File: src/rtl/serial_rx_lane_if.sv
// Parallel-side and serial-input signals of one receive lane.
// master drives the serial stream and enable; slave is the receiver.
interface serial_rx_lane_if;
  logic       enable;
  logic       rx_in;
  logic [7:0] data_out;
  logic       valid_out;
  logic       byte_strobe;
  logic       active;

  modport master (
    output enable, rx_in,
    input  data_out, valid_out, byte_strobe, active
  );

  modport slave (
    input  enable, rx_in,
    output data_out, valid_out, byte_strobe, active
  );
endinterface

File: src/rtl/serial_rx_lane.sv
// Single-lane serial receiver: comma hunt, lock after SYNC_COUNT aligned commas, byte output.
// Optional loss-of-sync detection in ACTIVE is built when SERIAL_RX_LOS_EN is defined.
module serial_rx_lane #(
  parameter logic [7:0]  COMMA      = 8'hBC,
  parameter int unsigned SYNC_COUNT = 4
) (
  input logic             clk_8f,
  input logic             reset_L,
  serial_rx_lane_if.slave lane
);

  typedef enum logic [1:0] {SEARCH, COUNT, ACTIVE} state_t;

  localparam logic [3:0] SYNC_LIMIT = 4'(SYNC_COUNT);

  state_t     state_q, state_d;
  // Only the 7 newest bits are kept; the window is always formed with rx_in appended.
  logic [6:0] sr_q, sr_d;
  logic [2:0] bit_q, bit_d;
  logic [3:0] comma_q, comma_d;
  logic [7:0] data_q, data_d;
  logic       valid_q, valid_d;
  logic       strobe_q, strobe_d;
  logic       active_q;
  logic [7:0] win;
  logic [3:0] comma_inc;
`ifdef SERIAL_RX_LOS_EN
  logic [1:0] los_q, los_d;
`endif

  always_ff @(posedge clk_8f or negedge reset_L) begin
    if (!reset_L) begin
      state_q  <= SEARCH;
      sr_q     <= '0;
      bit_q    <= '0;
      comma_q  <= '0;
      data_q   <= '0;
      valid_q  <= 1'b0;
      strobe_q <= 1'b0;
      active_q <= 1'b0;
`ifdef SERIAL_RX_LOS_EN
      los_q    <= '0;
`endif
    end else begin
      state_q  <= state_d;
      sr_q     <= sr_d;
      bit_q    <= bit_d;
      comma_q  <= comma_d;
      data_q   <= data_d;
      valid_q  <= valid_d;
      strobe_q <= strobe_d;
      active_q <= (state_d == ACTIVE);
`ifdef SERIAL_RX_LOS_EN
      los_q    <= los_d;
`endif
    end
  end

  always_comb begin
    win       = {sr_q, lane.rx_in};
    comma_inc = comma_q + 4'd1;
    state_d   = state_q;
    sr_d      = sr_q;
    bit_d     = bit_q;
    comma_d   = comma_q;
    data_d    = data_q;
    valid_d   = valid_q;
    strobe_d  = 1'b0;
`ifdef SERIAL_RX_LOS_EN
    los_d     = los_q;
`endif
    if (!lane.enable) begin
      state_d = SEARCH;
      sr_d    = '0;
      bit_d   = '0;
      comma_d = '0;
      valid_d = 1'b0;
`ifdef SERIAL_RX_LOS_EN
      los_d   = '0;
`endif
    end else begin
      sr_d = win[6:0];
      unique case (state_q)
        SEARCH: begin
          if (win == COMMA) begin
            bit_d   = '0;
            comma_d = 4'd1;
            state_d = COUNT;
          end
        end
        COUNT: begin
          bit_d = bit_q + 3'd1;
          if (bit_q == 3'd7) begin
            if (win == COMMA) begin
              comma_d = comma_inc;
              if (comma_inc == SYNC_LIMIT) state_d = ACTIVE;
            end else begin
              comma_d = '0;
              state_d = SEARCH;
            end
          end
        end
        ACTIVE: begin
          bit_d = bit_q + 3'd1;
          if (bit_q == 3'd7) begin
            strobe_d = 1'b1;
            if (win == COMMA) begin
              valid_d = 1'b0;
            end else begin
              data_d  = win;
              valid_d = 1'b1;
            end
          end
`ifdef SERIAL_RX_LOS_EN
          // A comma seen off the frame boundary means the frame clock has slipped.
          if (win == COMMA) begin
            if (bit_q == 3'd7) begin
              los_d = '0;
            end else if (los_q == 2'd2) begin
              los_d    = '0;
              comma_d  = '0;
              valid_d  = 1'b0;
              strobe_d = 1'b0;
              state_d  = SEARCH;
            end else begin
              los_d = los_q + 2'd1;
            end
          end
`endif
        end
        default: state_d = SEARCH;
      endcase
    end
  end

  assign lane.data_out    = data_q;
  assign lane.valid_out   = valid_q;
  assign lane.byte_strobe = strobe_q;
  assign lane.active      = active_q;

endmodule

File: src/flat_wrapper.sv
// flat-port wrapper written by rule: the top's interface ports become plain ports
module serial_rx_lane_flat 
#(
  parameter logic [7:0]  COMMA      = 8'hBC,
  parameter int unsigned SYNC_COUNT = 4
)
  (clk_8f, reset_L, lane_enable, lane_rx_in, lane_data_out, lane_valid_out, lane_byte_strobe, lane_active);
  serial_rx_lane_if lane_i ();
  input logic clk_8f;
  input logic reset_L;
  input wire logic [$bits(lane_i.enable)-1:0] lane_enable;
  input wire logic [$bits(lane_i.rx_in)-1:0] lane_rx_in;
  output wire logic [$bits(lane_i.data_out)-1:0] lane_data_out;
  output wire logic [$bits(lane_i.valid_out)-1:0] lane_valid_out;
  output wire logic [$bits(lane_i.byte_strobe)-1:0] lane_byte_strobe;
  output wire logic [$bits(lane_i.active)-1:0] lane_active;
  assign lane_i.enable = lane_enable;
  assign lane_i.rx_in = lane_rx_in;
  assign lane_data_out = lane_i.data_out;
  assign lane_valid_out = lane_i.valid_out;
  assign lane_byte_strobe = lane_i.byte_strobe;
  assign lane_active = lane_i.active;
  serial_rx_lane #(.COMMA(COMMA), .SYNC_COUNT(SYNC_COUNT)) u_core (.clk_8f(clk_8f), .reset_L(reset_L), .lane(lane_i));
endmodule
File: config.mk
export PLATFORM = ihp-sg13g2
export DESIGN_NAME = serial_rx_lane_flat
export DESIGN_NICKNAME = d
export VERILOG_FILES = /design/src/rtl/serial_rx_lane_if.sv /design/src/rtl/serial_rx_lane.sv /design/src/flat_wrapper.sv
export SDC_FILE = /design/constraint.sdc
export NUM_CORES = 1
export LEC_CHECK = 0
export BUFFER_PORTS_ARGS = -buffer_cell sg13g2_buf_2
export CAP_MARGIN = 15
export CORE_ASPECT_RATIO = 1.4
export CORE_MARGIN = 30
export CORE_UTILIZATION = 35
export CTS_CLUSTER_DIAMETER = 40
export CTS_CLUSTER_SIZE = 4
export DETAILED_ROUTE_END_ITERATION = 6
export HOLD_SLACK_MARGIN = 0.02
export SLEW_MARGIN = 10
export SYNTH_ARGS = -nofsm -noshare
export SYNTH_HDL_FRONTEND = slang
export SYNTH_SLANG_ARGS = --single-unit
File: constraint.sdc
create_clock -name clk_8f -period 1.22 [get_ports clk_8f]
set_clock_uncertainty 0.05 [all_clocks]
set_input_delay 0.061 -clock clk_8f [delete_from_list [all_inputs] [get_ports clk_8f]]
set_output_delay 0.061 -clock clk_8f [all_outputs]
set_load 0.01 [all_outputs]
Word level (Yosys, flattened, before mapping)
Index checks and enable logic that the tools add are counted.
{ "classes": {"addsub": 2, "n_eq_ne": 12, "muxes": 22, "n_bitwise": 1, "reduce_logical": 6} }
{ "op_table": {"columns": ["op", "count"], "rows": [
  ["$mux W4", 4],
  ["$mux W2", 5],
  ["$ne A3 B2 Y1 const B", 3],
  ["$eq A8 B8 Y1 const B", 1],
  ["$pmux W4 S2", 1],
  ["$mux W1", 7],
  ["$mux W7", 1],
  ["$mux W3", 2],
  ["$pmux W2 S3", 1],
  ["$pmux W3 S2", 1],
  ["$add A4 B1 Y4 const B", 1],
  ["$eq A2 B2 Y1 const B", 2],
  ["$eq A4 B3 Y1 const B", 1],
  ["$ne A2 B1 Y1 const B", 2],
  ["$reduce_and A2 Y1", 2],
  ["$reduce_and A4 Y1", 1],
  ["$add A3 B1 Y3 const B", 1],
  ["$eq A3 B3 Y1 const B", 1],
  ["$ne A3 B1 Y1 const B", 1],
  ["$reduce_and A3 Y1", 1],
  ["$eq A2 B1 Y1 const B", 1],
  ["$logic_not A2 Y1", 1],
  ["$reduce_or A2 Y1", 1],
  ["$not A1 Y1", 1]
]} }
{ "totals": {"ff_bits": 27, "inputBits": 4} }

Logic depth before layout (Yosys ltp)
Gate-level depths: netlist of run 1.
{ "depth": {"depth_word": 8, "depth_mapped": 6, "depth_no_buf": 4} }

Worst setup path after synthesis of run 1
Ideal clock, no wire load.
{ "synth_path": {"path_type": "register to register", "from": "register u_core.bit_q[0]", "to": "register u_core.data_q[0] (netlist: u_core.lane.data_out[0])", "arrival_ps": 889, "path_slack_ps": 159, "stages_incl_launch_ff": 7, "n_path_buf": 2, "path_cell_list": "dfrbpq_1 -> nand3_1 -> buf_2 -> nor3_1 -> and2_1 -> buf_8 -> mux2_1"} }
{ "synth_between": {"elab_chain_len": 2} }
{ "synth_rtl": {"columns": ["item", "line", "rtl"], "rows": [
  ["start: declaration", "serial_rx_lane.sv:19", "logic [2:0] bit_q, bit_d;"],
  ["start signal: assignment", "serial_rx_lane.sv:47", "bit_q <= bit_d;"],
  ["$eq A3 B3 Y1", "serial_rx_lane.sv:105", "if (bit_q == 3'd7) begin"],
  ["$reduce_and A4 Y1 (no source line)", null, null],
  ["end signal: assignment", "serial_rx_lane.sv:49", "data_q <= data_d;"],
  ["end: declaration", "serial_rx_lane.sv:21", "logic [7:0] data_q, data_d;"]
]} }
Every way passes these cells.
A chain may end at the register's enable or synchronous reset.

Worst setup path in the final report of run 1
{ "layout_path": {"from": "register u_core.sr_q[2]", "to": "register u_core.data_q[5] (netlist: u_core.lane.data_out[5])"} }
{ "layout_between": {"elab_chain_len": 3} }
{ "layout_rtl": {"columns": ["item", "line", "rtl"], "rows": [
  ["start: declaration", "serial_rx_lane.sv:18", "logic [6:0] sr_q, sr_d;"],
  ["start signal: assignment", "serial_rx_lane.sv:46", "sr_q <= sr_d;"],
  ["$eq A8 B8 Y1", "serial_rx_lane.sv:107", "if (win == COMMA) begin"],
  ["$not A1 Y1 (no source line)", null, null],
  ["$reduce_and A4 Y1 (no source line)", null, null]
]} }
Every way passes these cells.

==> results of run 1 <==
[critical path: cells and delay by family (launching register included)]
kind,cells,cell delay [ns]
buf+inv,1,0.10
flops,1,0.21
mux,1,0.13
simple gates,3,0.57
[registers in the layout, indices dropped and copies added, names as in the netlist]
register / cells
u_core.bit_q: 3
u_core.lane.valid_out: 1
u_core.state_q: 2
u_core.comma_q: 4
u_core.lane.byte_strobe: 1
u_core.lane.data_out: 8
u_core.sr_q: 7
[metrics by stage]
step | setup WS (ns) | utilization (%) | area, µm² | power, mW
final | 0.0528 | 42.1 | 2550 | 1.53
after global routing | 0.00447 | 42.1 | 2550 | 1.57
after CTS | 0.00549 | 41.8 | 2530 | 1.54
after detailed placement | 0.0326 | 39.6 | 2400 | 1.20
after global placement | 0.0831 | 39.6 | 2400 | 1.20
after floorplan | 0.159 | - | 2200 | 1.18
[layout make-up]
class,instances,share of cell area (%)
clock inverters,2,0.427
inverters,7,1.49
repair buffers,36,13.0
multi-input cells,76,32.3
clock buffers,5,2.85
flip-flops and latches,26,50.0
[timing repair]
| action | 4_1_cts | 5_1_grt |
|---|---|---|
| endpoints found under the hold margin | 4 | 0 |
| setup buffers | 0 | 3 |
| endpoints found under the setup margin | 0 | 7 |
| resized for setup | 0 | 0 |
| hold buffers | 3 | 0 |
[cells in the final DEF (no fill, tap or decap), types with 4 or more instances in the layout]
master / synthesis / routed
nand2b_1: 5 / 5
and2_1: 11 / 11
mux2_1: 8 / 8
dfrbpq_1: 26 / 26
buf_1: 2 / 18
a22oi_1: 4 / 4
buf_2: 3 / 14
nand4_1: 4 / 4
a21oi_1: 7 / 7
o21ai_1: 7 / 7
inv_1: 7 / 9
buf_4: 0 / 5
nor2b_1: 4 / 4
a221oi_1: 4 / 4
[Yosys cell counts]
cell	instances	area [µm²]
a21oi_1	7	63.5
a221oi_1	4	58.1
a22oi_1	4	43.4
and2_1	11	99.8
and3_1	1	12.7
buf_1	2	14.5
buf_2	3	27.2
buf_8	1	23.6
dfrbpq_1	26	1270
inv_1	7	38.1
mux2_1	8	145
nand2_1	3	21.8
nand2b_1	5	45.4
nand3_1	3	27.2
nand3b_1	2	25.4
nand4_1	4	43.5
nor2_1	2	14.5
nor2b_1	4	36.3
nor3_1	3	27.2
nor4_1	2	21.8
o21ai_1	7	63.5
or2_1	2	18.1
or3_1	1	12.7
or4_1	2	29.0
xor2_1	1	14.5
[metal layers]
| metal | global-route usage, % | up-vias | part of all wire, % |
|---|---|---|---|
| Metal5 | 0 | - | 0 |
| Metal4 | 0 | 0 | 4.0 |
| Metal3 | 4.24 | 42 | 44 |
| Metal2 | 7.05 | 458 | 52 |
| Metal1 | - | 501 | - |
[worst min path at each step]
stage                                   from                        to  slack [ns]  cells past startpoint
finish              u_core.sr_q[1]$_DFF_PN0_  u_core.sr_q[2]$_DFF_PN0_        0.24                      1
global route        u_core.sr_q[1]$_DFF_PN0_  u_core.sr_q[2]$_DFF_PN0_        0.25                      1
CTS                 u_core.sr_q[1]$_DFF_PN0_  u_core.sr_q[2]$_DFF_PN0_        0.24                      1
detailed placement                lane_rx_in  u_core.sr_q[0]$_DFF_PN0_        0.18                      2
global placement                  lane_rx_in  u_core.sr_q[0]$_DFF_PN0_        0.18                      2
floorplan                         lane_rx_in  u_core.sr_q[0]$_DFF_PN0_        0.10                      1
[where the power goes]
group          switching [mW]  total [mW]  internal (mW)
clock network           0.183       0.339          0.157
registers             0.00238        1.16           1.15
logic                  0.0216      0.0367         0.0151
[cell families (layout without fill, tap and decap cells)]
kind of cell / Yosys count / after routing / share of synthesized area (%)
buffers and inverters: 13 / 50 / 4.70
AOI/OAI and AO/OA: 22 / 22 / 10.4
DFF: 26 / 26 / 57.9
muxes: 8 / 8 / 6.60
and+or+nand+nor: 45 / 45 / 19.8
xor gates and xnor gates: 1 / 1 / 0.660
==> results by group, run 1 <==
Finish
  • Post-Layout Cell Count: 152
  • Footprint of the multi-input gates: 824 µm²
  • Area Growth Syn to Fin: 15.8%
  • Fill cells: 380
  • Sequential cell area: 1270 µm²
  • Diode count: 0
  • Nets: 156
  • Share of cells above drive strength 1: 13.2%

Clock network
  • Clock sinks: 26
  • Number of CTS-inserted buffers: 5
  • Clk Latency, worst-skew pair: 0.20 ns
  • Clock Tree Buf Depth: 2
  • CTS tree: built
  • Htree depth: 2
  • Clock Pin Slew Worst Setup and Hold Paths: 0.05 ns
  • Clock Tree Root: buf_4

Routing
  • WL/cell: 25.6 µm
  • Metal4 WL: 155 µm
  • WL Metal3: 1.70 mm
  • Vias: 1001
  • DR vias/cell: 6.59
  • Metal2 wire length: 2.04 mm
  • Antenna Nets Post-Route: 0
  • Detailed Routing Iterations Pass 1: 4
  • Routed wire length: 3.89 mm
  • Residual DRC: 0
  • Drt initial violations: 71

Placed design
  • Routability congestion estimate: 0.480
  • Port Buf Inserts: 14
  • Inst Count DP: 139
  • DP Wirelength: 2.88 mm

Setup path
  • Origin of the critical flop-to-flop path: u_core.sr_q[2]$_DFF_PN0_
  • Slowest stage delay, CP: 0.24 ns
  • Crit path launch: u_core.sr_q[2]$_DFF_PN0_
  • Data arrival, critical path: 1.20 ns
  • Crit-path max FO: 7
  • Crit path cell chain: nand4_1, or3_1, and2_1, buf_8, mux2_1
  • Startpoint types: flip-flop
  • Crit path capture type: flip-flop
  • Critical Path Slowest Stage Cell: or3_1
  • R2r setup slk: 0.05 ns
  • Reg-to-Reg End: u_core.lane.data_out[5]$_DFFE_PN0P_
  • CP endpoint: u_core.lane.data_out[5]$_DFFE_PN0P_
  • CP required: 1.25 ns
  • Worst Path Class, Setup: reg2reg
  • Worst Reg-to-Reg Cells: 5

Synthesis
  • Synth unique cells: 25
  • Avg Synthesized Cell Area: 19.1 µm²
  • Sequential area share after synthesis: 57.9%
  • Synth warnings: 1
  • Synth Instances: 115
  • Mapped Nets: 119
  • Post-synthesis register bit count: 26
  • Netlist Area Pre-Place: 2200 µm²

Global route
  • Maximum number of pins on one net before global-route repair: 9
  • Tot GR Track Use: 2.75%
  • Grt ovf: 0
  • Initial antenna violation count: 0
  • Vias in the first global route: 943
  • First-pass GRT wire length: 5.82 mm

STA
  • Setup TNS: 0 ns
  • Min cycle time layout: 1.17 ns
  • Slew Limit Fails: 0
  • Max-fanout violation count: 0
  • Slew @ Worst Pin: 0.239 ns
  • RSZ-0062 raised after global routing: false
  • Fmax: 0.857 GHz
  • Period utilization: 95.7%
  • Slew margin rel.: 90.5%
  • Hold_ws: 0.242 ns
  • Final Hold Vio Count: 0
  • Final setup vio count: 0

Power
  • LEAKAGE: 227 nW
  • Cell Pwr Density: 601 nW/µm²
  • Worst VDD drop: 2.42 mV

Die
  • Tapcell Cnt: 0
  • Placeable Area: 6050 µm²
  • Die width: 127 µm
  • Row count: 24
  • Die Ht: 154 µm
  • Die area: 19500 µm²
  • IO Count: 15
  • Initial Util: 36.4%

Run status
  • Status: completed

Job
  • Max-Cap Viols: 0

Min path
  • Worst min path class: reg2reg
No activity file was read; power rests on OpenSTA's default activity.
==> run 2, diff against run 1 <==
Settings changed: ABC_AREA set to 1, REMOVE_ABC_BUFFERS set to 1.
==> results by group, run 2 <==
Run status
  • Status: completed

STA
  • Slew @ Worst Pin: 0.232 ns
  • Max-fanout violation count: 0
  • Hold_ws: 0.0293 ns
  • RSZ-0062 raised after global routing: false
  • Fmax: 0.892 GHz
  • Setup TNS: 0 ns
  • Final setup vio count: 0
  • Final Hold Vio Count: 0
  • Slew margin rel.: 90.8%
  • Slew Limit Fails: 0
  • Min cycle time layout: 1.12 ns
  • Period utilization: 91.9%
  • Setup slack after layout: 0.0990 ns

Synthesis
  • Most common cell in the netlist: nand2_1
  • Top post-synthesis cells by count: 41 x nand2_1, 26 x dfrbpq_1, 17 x inv_1, 9 x nand3_1
  • Netlist Area Pre-Place: 2180 µm²
  • Sequential area share after synthesis: 58.5%
  • Synth unique cells: 19
  • Post-synthesis register bit count: 26
  • Main area contributors after synthesis: dfrbpq_1 59%, nand2_1 14%, inv_1 4.3%
  • Synth Instances: 132
  • Synth area leader: dfrbpq_1
  • Top FF cell, synth: dfrbpq_1
  • Synth top area share: 58.5%
  • Synth warnings: 1
  • Avg Synthesized Cell Area: 16.5 µm²

Clock network
  • Htree depth: 2
  • CTS tree: built
  • Clock Pin Slew Worst Setup and Hold Paths: 0.05 ns
  • Clock Tree Buf Depth: 2
  • Number of CTS-inserted buffers: 5
  • Clock Tree Root: buf_4
  • Clock sinks: 26
  • Clk Latency, worst-skew pair: 0.20 ns

Power
  • Total chip power: 1.53 mW
  • Worst VDD drop: 2.69 mV
  • LEAKAGE: 229 nW
  • Cell Pwr Density: 629 nW/µm²

Finish
  • Diode count: 0
  • Commonest cells after routing, fill and taps aside: 41 x nand2_1, 26 x dfrbpq_1, 19 x inv_1
  • Design Area, Final: 2430 µm²
  • Commonest non-fill, non-tap cell in the layout: nand2_1
  • Fin util: 40.4%
  • Nets: 162
  • Share of cells above drive strength 1: 17.1%
  • Area Growth Syn to Fin: 11.5%
  • Max reg flops: 8
  • Post-Layout Cell Count: 158

Min path
  • Hold Crit Depth: 3
  • Worst Hold Launch: lane_rx_in
  • Worst min-delay path endpoint: u_core.lane.data_out[0]$_DFFE_PN0P_
  • Worst min path class: in2reg

Setup path
  • WP buf/inv: 1
  • Startpoint types: flip-flop
  • Slowest stage delay, CP: 0.21 ns
  • Worst Path Class, Setup: reg2reg
  • Data arrival, critical path: 1.13 ns
  • Worst Reg-to-Reg Cells: 7
  • CP required: 1.23 ns
  • Origin of the critical flop-to-flop path: u_core.sr_q[3]$_DFF_PN0_
  • Crit-path max FO: 7
  • Crit-path leading delay family: simple AND/OR/NAND/NOR gates
  • R2r setup slk: 0.1 ns
  • Crit path capture type: flip-flop
  • Reg-to-Reg End: u_core.lane.data_out[6]$_DFFE_PN0P_
  • Critical Path Slowest Stage Cell: dfrbpq_1
  • Crit path cell chain: nand2_1, nor2_1, nand2_2, nand2_2, buf_1, nand2_1, o21ai_1

Global route
  • First-pass GRT wire length: 5.44 mm
  • Tot GR Track Use: 2.57%
  • Maximum number of pins on one net before global-route repair: 9
  • Grt ovf: 0
  • Vias in the first global route: 890
  • Initial antenna violation count: 0

Routing
  • Antenna Nets Post-Route: 0
  • WL/cell: 21.8 µm
  • Metal2 wire length: 2.05 mm
  • WL Metal3: 1.34 mm
  • Drt initial violations: 67
  • Residual DRC: 0
  • Detailed Routing Iterations Pass 1: 4
  • DR vias/cell: 5.63
  • Routed wire length: 3.44 mm
  • Metal4 WL: 47 µm
  • Vias: 890

Die
  • Die Ht: 153 µm
  • Tapcell Cnt: 0
  • Die width: 127 µm
  • Placeable Area: 6010 µm²
  • IO Count: 15
  • Die area: 19400 µm²
  • Row count: 24
  • Initial Util: 36.2%

Placed design
  • Routability congestion estimate: 0.480
  • DP Wirelength: 2.84 mm
  • Setup WS pre-CTS: 0.103 ns
  • Post-place instance area: 2320 µm²
  • Inst Count DP: 150
  • Port Buf Inserts: 14

Job
  • Max-Cap Viols: 0
run 2: worst max path at each step:
stage | start | end | cells after the start
3_3_place_gp | u_core.sr_q[5]$_DFF_PN0_ | u_core.lane.data_out[1]$_DFFE_PN0P_ | 8
6_report | u_core.sr_q[3]$_DFF_PN0_ | u_core.lane.data_out[6]$_DFFE_PN0P_ | 7
2_1_floorplan | u_core.sr_q[5]$_DFF_PN0_ | u_core.lane.data_out[2]$_DFFE_PN0P_ | 6
3_5_place_dp | u_core.state_q[0]$_DFF_PN0_ | u_core.comma_q[3]$_DFFE_PN0P_ | 6
5_1_grt | u_core.sr_q[4]$_DFF_PN0_ | u_core.lane.data_out[6]$_DFFE_PN0P_ | 7
4_1_cts | u_core.state_q[0]$_DFF_PN0_ | u_core.comma_q[3]$_DFFE_PN0P_ | 6
run 2: per-layer routing:
layer   share of wire, %  global-route usage, %  up-vias
Metal2                60                   6.71      390
Metal4               1.4                      0        0
Metal1                 -                      -      488
Metal5                 0                      0        -
Metal3                39                   3.85       12
run 2: kinds of logic after synthesis:
kind of cell              count (synthesis)  share of synthesized area (%)
and+or+nand+nor                          68                           24.8
muxes                                     5                           4.33
AOI/OAI and AO/OA                        11                           4.67
DFF                                      26                           58.5
buffers and inverters                    19                           5.67
xor gates and xnor gates                  3                           2.00
run 2: power by group:
part	switching [mW]	internal (mW)
clock	0.173	0.156
sequential	0.00389	1.16
combinational	0.0262	0.0115
total	0.203	1.32
run 2: what timing repair did:
item | 4_1_cts | 5_1_grt
hold buffers | 1 | 0
gates resized for setup | 0 | 2
setup endpoints to repair | 0 | 4
setup buffers | 0 | 0
hold endpoints to repair | 1 | 0
run 2: layout make-up:
| type | instances | area, µm² |
|---|---|---|
| timing repair buffer | 21 | 187 |
| clock buffer | 5 | 72.6 |
| multi-input combinational | 87 | 791 |
| fill | 397 | 3580 |
| sequential | 26 | 1270 |
| inverter | 17 | 92.5 |
| clock inverter | 2 | 10.9 |
run 2: worst min-delay path, delay by kind of cell:
kind	cells	cell delay, ns
AO/OA/AOI/OAI	1	0.07
buffers and inverters	2	0.10
